--- src/rtl/telegraph_keyer.sv ---
`default_nettype none
// ============================================================================
// Module      : telegraph_keyer
// Description : Keys the telegraph line for one dot, dash or gap symbol per
//               handshake, timing each unit in TickEn strobes.
// Revision    : 1.0 - initial release
// ============================================================================
module telegraph_keyer #(
   parameter int UNIT_TICKS = 8
) (
   input  logic       Clk,
   input  logic       Rst,
   input  logic       TickEn,
   input  logic [1:0] SymIn,
   input  logic       SymValid,
   output logic       SymReady,
   output logic       Line,
   output logic       Busy,
   output logic       Done
);

   localparam int              c_tickW    = (UNIT_TICKS > 1) ? $clog2(UNIT_TICKS) : 1;
   localparam logic [c_tickW-1:0] c_lastTick = c_tickW'(UNIT_TICKS - 1);

   typedef enum logic [1:0] {
      IDLE  = 2'd0,
      MARK  = 2'd1,
      SPACE = 2'd2
   } state_t;

   state_t             r_state, w_nextState;
   logic [c_tickW-1:0] r_tickCnt, w_nextTick;
   logic [2:0]         r_unitCnt, w_nextUnit;
   logic [1:0]         r_sym, w_nextSym;
   logic               r_line, w_nextLine;
   logic               r_done, w_nextDone;
   logic [2:0]         w_markUnits, w_spaceUnits, w_lastUnit;
   logic               w_accept, w_unitEnd;

   assign SymReady  = (r_state == IDLE) & ~Rst;
   assign w_accept  = SymReady & SymValid;
   assign w_unitEnd = TickEn & (r_tickCnt == c_lastTick);

   // Marks carry their own trailing 1-unit space; gaps add only the remainder.
   always_comb begin
      w_markUnits  = 3'd0;
      w_spaceUnits = 3'd0;
      case (r_sym)
         2'b00:   begin w_markUnits = 3'd1; w_spaceUnits = 3'd1; end
         2'b01:   begin w_markUnits = 3'd3; w_spaceUnits = 3'd1; end
         2'b10:   begin w_markUnits = 3'd0; w_spaceUnits = 3'd2; end
         default: begin w_markUnits = 3'd0; w_spaceUnits = 3'd6; end
      endcase
      w_lastUnit = ((r_state == MARK) ? w_markUnits : w_spaceUnits) - 3'd1;
   end

   always_comb begin
      w_nextState = r_state;
      w_nextTick  = r_tickCnt;
      w_nextUnit  = r_unitCnt;
      w_nextSym   = r_sym;
      w_nextDone  = 1'b0;
      case (r_state)
         IDLE: begin
            if (w_accept) begin
               w_nextSym   = SymIn;
               w_nextTick  = '0;
               w_nextUnit  = 3'd0;
               w_nextState = SymIn[1] ? SPACE : MARK;
            end
         end
         MARK, SPACE: begin
            if (TickEn) begin
               if (w_unitEnd) begin
                  w_nextTick = '0;
                  if (r_unitCnt == w_lastUnit) begin
                     w_nextUnit = 3'd0;
                     if (r_state == MARK) begin
                        w_nextState = SPACE;
                     end else begin
                        w_nextState = IDLE;
                        w_nextDone  = 1'b1;
                     end
                  end else begin
                     w_nextUnit = r_unitCnt + 3'd1;
                  end
               end else begin
                  w_nextTick = r_tickCnt + c_tickW'(1);
               end
            end
         end
         default: begin
            w_nextState = IDLE;
            w_nextTick  = '0;
            w_nextUnit  = 3'd0;
         end
      endcase
      w_nextLine = (w_nextState == MARK);
   end

   always_ff @(posedge Clk or posedge Rst) begin
      if (Rst) begin
         r_state   <= IDLE;
         r_tickCnt <= '0;
         r_unitCnt <= 3'd0;
         r_sym     <= 2'b00;
         r_line    <= 1'b0;
         r_done    <= 1'b0;
      end else begin
         r_state   <= w_nextState;
         r_tickCnt <= w_nextTick;
         r_unitCnt <= w_nextUnit;
         r_sym     <= w_nextSym;
         r_line    <= w_nextLine;
         r_done    <= w_nextDone;
      end
   end

   assign Line = r_line;
   assign Done = r_done;
   assign Busy = (r_state != IDLE);

endmodule
`default_nettype wire
--- config.mk ---
export PLATFORM = asap7
export DESIGN_NAME = telegraph_keyer
export DESIGN_NICKNAME = d
export VERILOG_FILES = /design/src/rtl/telegraph_keyer.sv
export SDC_FILE = /design/constraint.sdc
export NUM_CORES = 1
export LEC_CHECK = 0
export BUFFER_PORTS_ARGS = -buffer_cell BUFx2_ASAP7_75t_R
export CORE_MARGIN = 1.5
export CORE_UTILIZATION = 28
export CORNER = BC
export DETAILED_ROUTE_END_ITERATION = 8
export SLEW_MARGIN = 5
export SYNTH_ARGS = -nofsm -noshare
export SYNTH_HDL_FRONTEND = slang
export SYNTH_SLANG_ARGS = --single-unit
--- constraint.sdc ---
# times in ps, capacitances in fF
create_clock -name Clk -period 240 [get_ports Clk]
set_input_delay 72 -clock Clk [delete_from_list [all_inputs] [get_ports Clk]]
set_output_delay 72 -clock Clk [all_outputs]
set_load 1 [all_outputs]
==> results.toml, run 1 <==
[clock_network]
cts_sinks = 11
clk_path_buf_depth = 2
ctsHtreeMaxLevel = 1
clkSlewWorstSetupHoldPaths_ps = 17
cts_tree = "done"
cts_buffers = 3
root_buffer = "BUFx2"
worstSkewPairLatency_ps = 30
post_cts.repair.setup_buffers = 0
cts_resized = 0
cts_hold_buf = 0

[cells_and_area]
final_nets = 112
n_antenna_cell = 0
fillerInstances = 199
fin_cells = 149
drive_above_1_share_pct = 38.1
area_growth_pct = 23.5

[global_routing]
grt_pass1_vias = 755
grt_pass1_wl_um = 327
grt-ovfl-total = 0
grtUsageTotal_pct = 3.02
grt_max_degree = 12

[die]
core_um2 = 36.9
fp.dieArea_um2 = 85.2
fp.dieW_um = 9.23
num_rows = 22
start_util_pct = 29.5
die_y_um = 9.23
ios = 10

[pwr]
p_int_w = 0.000259
switchingPower_w = 0.000182
leakage_nw = 6.40
sw_frac_of_total_pct = 41.3
power_density_nw_per_um2 = 32900
p_comb_share_pct = 57.2
vdd_drop_max_mv = 4.34
p_clk_share_pct = 10.6
share_seq_of_total_power_pct = 32.2

[worst_setup_path]
max_stage_delay_ps = 72
critPathRequiredTime_ps = 168
critPathKind = "reg2out"
crit_buf_inv = 1
crit_path_top_delay_cell = "DFFASRHQNx1"
rrSetupSlack_ps = 31
critPathTopFamily = "flip-flops"
cp-end-kind = "primary output"
cp_data_arrival_time_ps = 157
crit_fanout = 8
critPathLaunchType = "register"
path_cells = "NAND2x1, NOR2x1, BUFx2"

[sta]
relSlewSlack_pct = 76.1
rsz0062_at_grt = "false"
hold_viol_final = 0
slew_viol_final = 0
fin_setup_tns_ps = 0
fmax_ghz = 4.37
fin_skew_ps = 1.94
setup_viol = 0
period_minus_slack_ps = 229
worst_slew_pin_slew_ps = 76.6
timing.final.crit_share_pct = 95.2

[placed_design]
dpl.hpwl_um = 157
place_inst = 145
portBuffers = 9
gp_congestion = 0.473

[detailed_routing]
drtAntennaViolNets = 0
viasPerCell = 5.09
vias = 758
drt-total-wl_um = 195
drt_iter0_markers = 16
drc = 0
wl_per_cell_um = 1.31
first_pass_iters = 4

[logic_synthesis]
yosysSeqAreaShare_pct = 38.3
yosys_warnings = 1
mappedNetlistArea_um2 = 10.9
synth_cells = 82
synth.distinct_cells = 25
syn_avg_cell_area_um2 = 0.133
synth-seq-cells = 11

[run_status]
status = "complete, no violations"

[run]
max-cap-violations = 0

[min_path]
hold_path_class = "in2reg"
==> power groups by stage <==
stage	Sequential, W	Combinational, W	Clock, W
global route	0.000146	0.000264	0.0000507
global placement	0.000144	0.000250	0
detailed placement	0.000145	0.000252	0
finish	0.000142	0.000252	0.0000468
floorplan	0.000123	0.000248	0
CTS	0.000142	0.000253	0.0000477
==> worst register-to-register path: cells and delay by family (launching register included) <==
family	cells	stage delay [ps]
AO/OA/AOI/OAI	5	96
flip-flops	1	72
buffers and inverters	1	28
==> Yosys cell counts <==
| cell type | n | share of area [%] |
|---|---|---|
| DFFASRHQNx1 | 11 | 38 |
| INVx1 | 11 | 4.4 |
| AND2x2 | 7 | 5.6 |
| AO21x1 | 6 | 4.8 |
| AND3x1 | 5 | 4.0 |
| NOR2x1 | 5 | 4.0 |
| OR2x2 | 5 | 4.0 |
| NAND2x1 | 4 | 3.2 |
| OA211x2 | 4 | 4.3 |
| AND4x1 | 3 | 2.8 |
| AO221x1 | 2 | 2.7 |
| BUFx6f | 2 | 2.7 |
| INVx2 | 2 | 1.1 |
| OA21x2 | 2 | 1.9 |
| OR3x1 | 2 | 1.6 |
| XNOR2x1 | 2 | 3.2 |
| AO32x1 | 1 | 1.1 |
| INVx6 | 1 | 1.1 |
| OA22x2 | 1 | 1.3 |
| OA31x2 | 1 | 2.0 |
| OAI21x1 | 1 | 1.1 |
| OAI22x1 | 1 | 1.3 |
| TIEHIx1 | 1 | 0.40 |
| XNOR2x2 | 1 | 1.5 |
| XOR2x2 | 1 | 1.5 |
==> cell families (layout without fill, tap and decap cells) <==
group | Yosys count | count (layout) | share of synthesized area (%)
XOR/XNOR | 4 | 4 | 6.17
AO/OA/AOI/OAI | 19 | 19 | 20.5
flip-flops | 11 | 11 | 38.3
AND/OR/NAND/NOR | 31 | 31 | 25.3
buffers and inverters | 16 | 29 | 9.25
other | 1 | 11 | 0.402
==> area by class of cell <==
class | instances | area (µm²) | share of cell area (%)
multi-input cells | 54 | 5.66 | 42.1
flip-flops and latches | 11 | 4.17 | 31.1
well taps | 44 | 1.28 | 9.55
repair buffers | 11 | 0.831 | 6.19
inverters | 14 | 0.714 | 5.32
tie cells | 11 | 0.481 | 3.58
clock buffers | 4 | 0.292 | 2.17
==> final timing paths <==
path                                   start           end  cells past startpoint
worst max-delay path                    Line      SymReady                      3
worst min-delay path                SymIn[1]          Line                      2
worst max register to register          Line  r_unitCnt[0]                      6
worst min register to register  r_tickCnt[0]  r_tickCnt[0]                      2
max in group asynchronous                Rst      r_sym[1]                      3
min in group asynchronous                Rst  r_tickCnt[0]                      3
==> placed cells by master, fill, tap and decap left out, types with 3 or more instances in the layout <==
| cell | instances |
|---|---|
| AND2x2 | 7 |
| AND3x1 | 5 |
| AND4x1 | 3 |
| AO21x1 | 6 |
| BUFx2 | 13 |
| DFFASRHQNx1 | 11 |
| INVx1 | 11 |
| NAND2x1 | 4 |
| NOR2x1 | 5 |
| OA211x2 | 4 |
| OR2x2 | 5 |
| TIEHIx1 | 11 |
==> through the flow <==
stage / hold WS (ps) / power (W) / utilization, % / worst slack, ps / cell area (µm²)
final: 47.9 / 0.000441 / 36.4 / 11.4 / 13.4
after global routing: 46.8 / 0.000460 / 36.4 / 5.87 / 13.4
after CTS: 47.6 / 0.000443 / 36.4 / 11.2 / 13.4
after global placement: 53.4 / 0.000394 / 35.6 / 28.4 / 13.1
after floorplan: 51.7 / 0.000371 / - / 22.5 / 11.3
after detailed placement: 54.4 / 0.000397 / 35.6 / 27.5 / 13.1
==> metal layers <==
layer	wire (µm)	track usage (%)
M7	0	0
M6	0	0
M5	11	2.10
M4	8	0.472
M3	99	6.19
M2	75	5.94
==> sequential cells by signal, indices dropped and copies added, names as in the netlist <==
register,cells
r_tickCnt,3
r_unitCnt,3
r_sym,2
Done,1
Line,1
r_state,1
Note: power is estimated with default switching activity, not from simulation.
==> run 2, diff against run 1 <==
--- a/config.mk
+++ b/config.mk
@@ -7,7 +7,7 @@
 export LEC_CHECK = 0
 export BUFFER_PORTS_ARGS = -buffer_cell BUFx2_ASAP7_75t_R
 export CORE_MARGIN = 1.5
-export CORE_UTILIZATION = 28
+export CORE_UTILIZATION = 38
 export CORNER = BC
 export DETAILED_ROUTE_END_ITERATION = 8
 export SLEW_MARGIN = 5
==> constraint.sdc (replaced) <==
# times in ps, capacitances in fF
create_clock -name Clk -period 240 [get_ports Clk]
set_input_delay 24 -clock Clk [delete_from_list [all_inputs] [get_ports Clk]]
set_output_delay 24 -clock Clk [all_outputs]
set_load 1 [all_outputs]
==> results.toml, run 2 (synthesized netlist as in run 1, its figures left out) <==
[run_status]
status = "complete, no violations"

[sta]
period_minus_slack_ps = 193
fin_skew_ps = 1.91
worst_slew_pin_slew_ps = 37.2
fin_setup_tns_ps = 0
setup_viol = 0
relSlewSlack_pct = 88.4
hold_viol_final = 0
slew_viol_final = 0
whs_ps = 11.9
fmax_ghz = 5.17
rsz0062_at_grt = "false"
timing.final.crit_share_pct = 80.5

[pwr]
sw_frac_of_total_pct = 41.3
p_int_w = 0.000261
power_density_nw_per_um2 = 33200
p_comb_share_pct = 61.1
switchingPower_w = 0.000184
leakage_nw = 6.53
share_seq_of_total_power_pct = 28.5
vdd_drop_max_mv = 10.3
p_clk_share_pct = 10.4

[global_routing]
grt_pass1_vias = 759
grt_max_degree = 12
grt-ovfl-total = 0
grtUsageTotal_pct = 3.79
grt_pass1_wl_um = 324

[cells_and_area]
final_cell_mix = "BUFx2 (14), DFFASRHQNx1 (11), TIEHIx1 (11), INVx1 (11), AND2x2 (7)"
fillerInstances = 137
final_nets = 114
area_growth_pct = 23.3
final_common_cell = "BUFx2"
multiInputGateArea_um2 = 5.66
drive_above_1_share_pct = 39.3
reg.largest.list = "r_tickCnt: 3 flops, r_unitCnt: 3 flops, r_sym: 2 flops"
seqCellArea_um2 = 4.17
n_antenna_cell = 0

[detailed_routing]
wl_m2_um = 77
viasPerCell = 5.30
vias = 769
dr_wl_m4_um = 13
first_pass_iters = 2
drtAntennaViolNets = 0
wl_m3_um = 96
drc = 0
wl_per_cell_um = 1.34
drt-total-wl_um = 195
drt_iter0_markers = 10

[clock_network]
cts_tree = "done"
clk_path_buf_depth = 2
post_cts.repair.setup_buffers = 0
cts_resized = 0
root_buffer = "BUFx2"
cts_buffers = 3
worstSkewPairLatency_ps = 30
cts_sinks = 11
ctsHtreeMaxLevel = 1
clkSlewWorstSetupHoldPaths_ps = 16

[run]
max-cap-violations = 0

[worst_setup_path]
r2r_cells = 7
critPathLaunchType = "register"
critPathRequiredTime_ps = 257
critPathKind = "reg2reg"
cp-end-kind = "register"
cp_data_arrival_time_ps = 210
crit_fanout = 8

[die]
start_util_pct = 40.1
core_um2 = 27.1
ios = 10
die_y_um = 8.35
fp.dieArea_um2 = 69.7
fp.dieW_um = 8.35
num_rows = 19

[placed_design]
portBuffers = 9
gp_congestion = 0.476
dpl.hpwl_um = 157

[min_path]
holdPathStages = 3
hold_path_class = "in2reg"
==> run 2: cell count changes in the layout (fill, tap and decap cells not counted), sizes merged <==
cell / previous run / this run
BUF: 15 / 17
==> run 2: cell type report <==
class	instances	share of cell area [%]
Sequential cell	11	31.1
Multi-Input combinational cell	54	42.2
Timing Repair Buffer	13	7.39
Clock buffer	4	2.17
Tap cell	38	8.26
Inverter	14	5.33
Tie cell	11	3.59
==> run 2: repair_timing <==
| action | 4_1_cts | 5_1_grt |
|---|---|---|
| hold buffers | 0 | 1 |
| endpoints found under the setup margin | 0 | 0 |
| hold endpoints to repair | 0 | 1 |
==> run 2: path summary, 6_finish.rpt <==
kind	from	end	slack (ps)
hold reg to reg	r_tickCnt[2]	r_tickCnt[2]	54
setup reg to reg	Line	r_unitCnt[2]	47
min in group asynchronous	Rst	Line	13
setup / recovery	Line	r_unitCnt[2]	47
hold / removal	SymIn[1]	Line	12
max in group asynchronous	Rst	r_unitCnt[1]	213
==> run 2: power groups by stage <==
stage / sequential (W) / combinational (W) / clock, W
after global placement: 0.000128 / 0.000268 / 0
after detailed placement: 0.000129 / 0.000271 / 0
after CTS: 0.000127 / 0.000272 / 0.0000472
after floorplan: 0.000123 / 0.000248 / 0
after global routing: 0.000129 / 0.000284 / 0.0000503
final: 0.000127 / 0.000272 / 0.0000462
==> run 2: layer usage <==
metal | GRT usage [%] | share of wire (%)
M4 | 1.37 | 6.7
M6 | 0 | 0
M2 | 7.84 | 39
M3 | 7.33 | 49
M7 | 0 | 0
M5 | 2.00 | 3.6
==> run 2: through the flow <==
step           utilization (%)  std cells  power, W  area [µm²]  setup slack [ps]
2_1_floorplan                -         92  0.000371        11.3              60.4
3_3_place_gp              48.1        140  0.000397        13.0              53.2
3_5_place_dp              48.1        140  0.000400        13.0              51.7
4_1_cts                   49.1        144  0.000446        13.3              48.9
5_1_grt                   49.4        145  0.000463        13.4              44.8
6_report                  49.4        145  0.000445        13.4              46.7
==> run 2: critical path, cell delays in order, from the launching register on <==
cell and delay, ps:
DFFASRHQNx1 46, BUFx3 25, INVx6 10, AO21x1 14, OA22x2 24, AND4x1 27, XNOR2x1 16, AND2x2 16
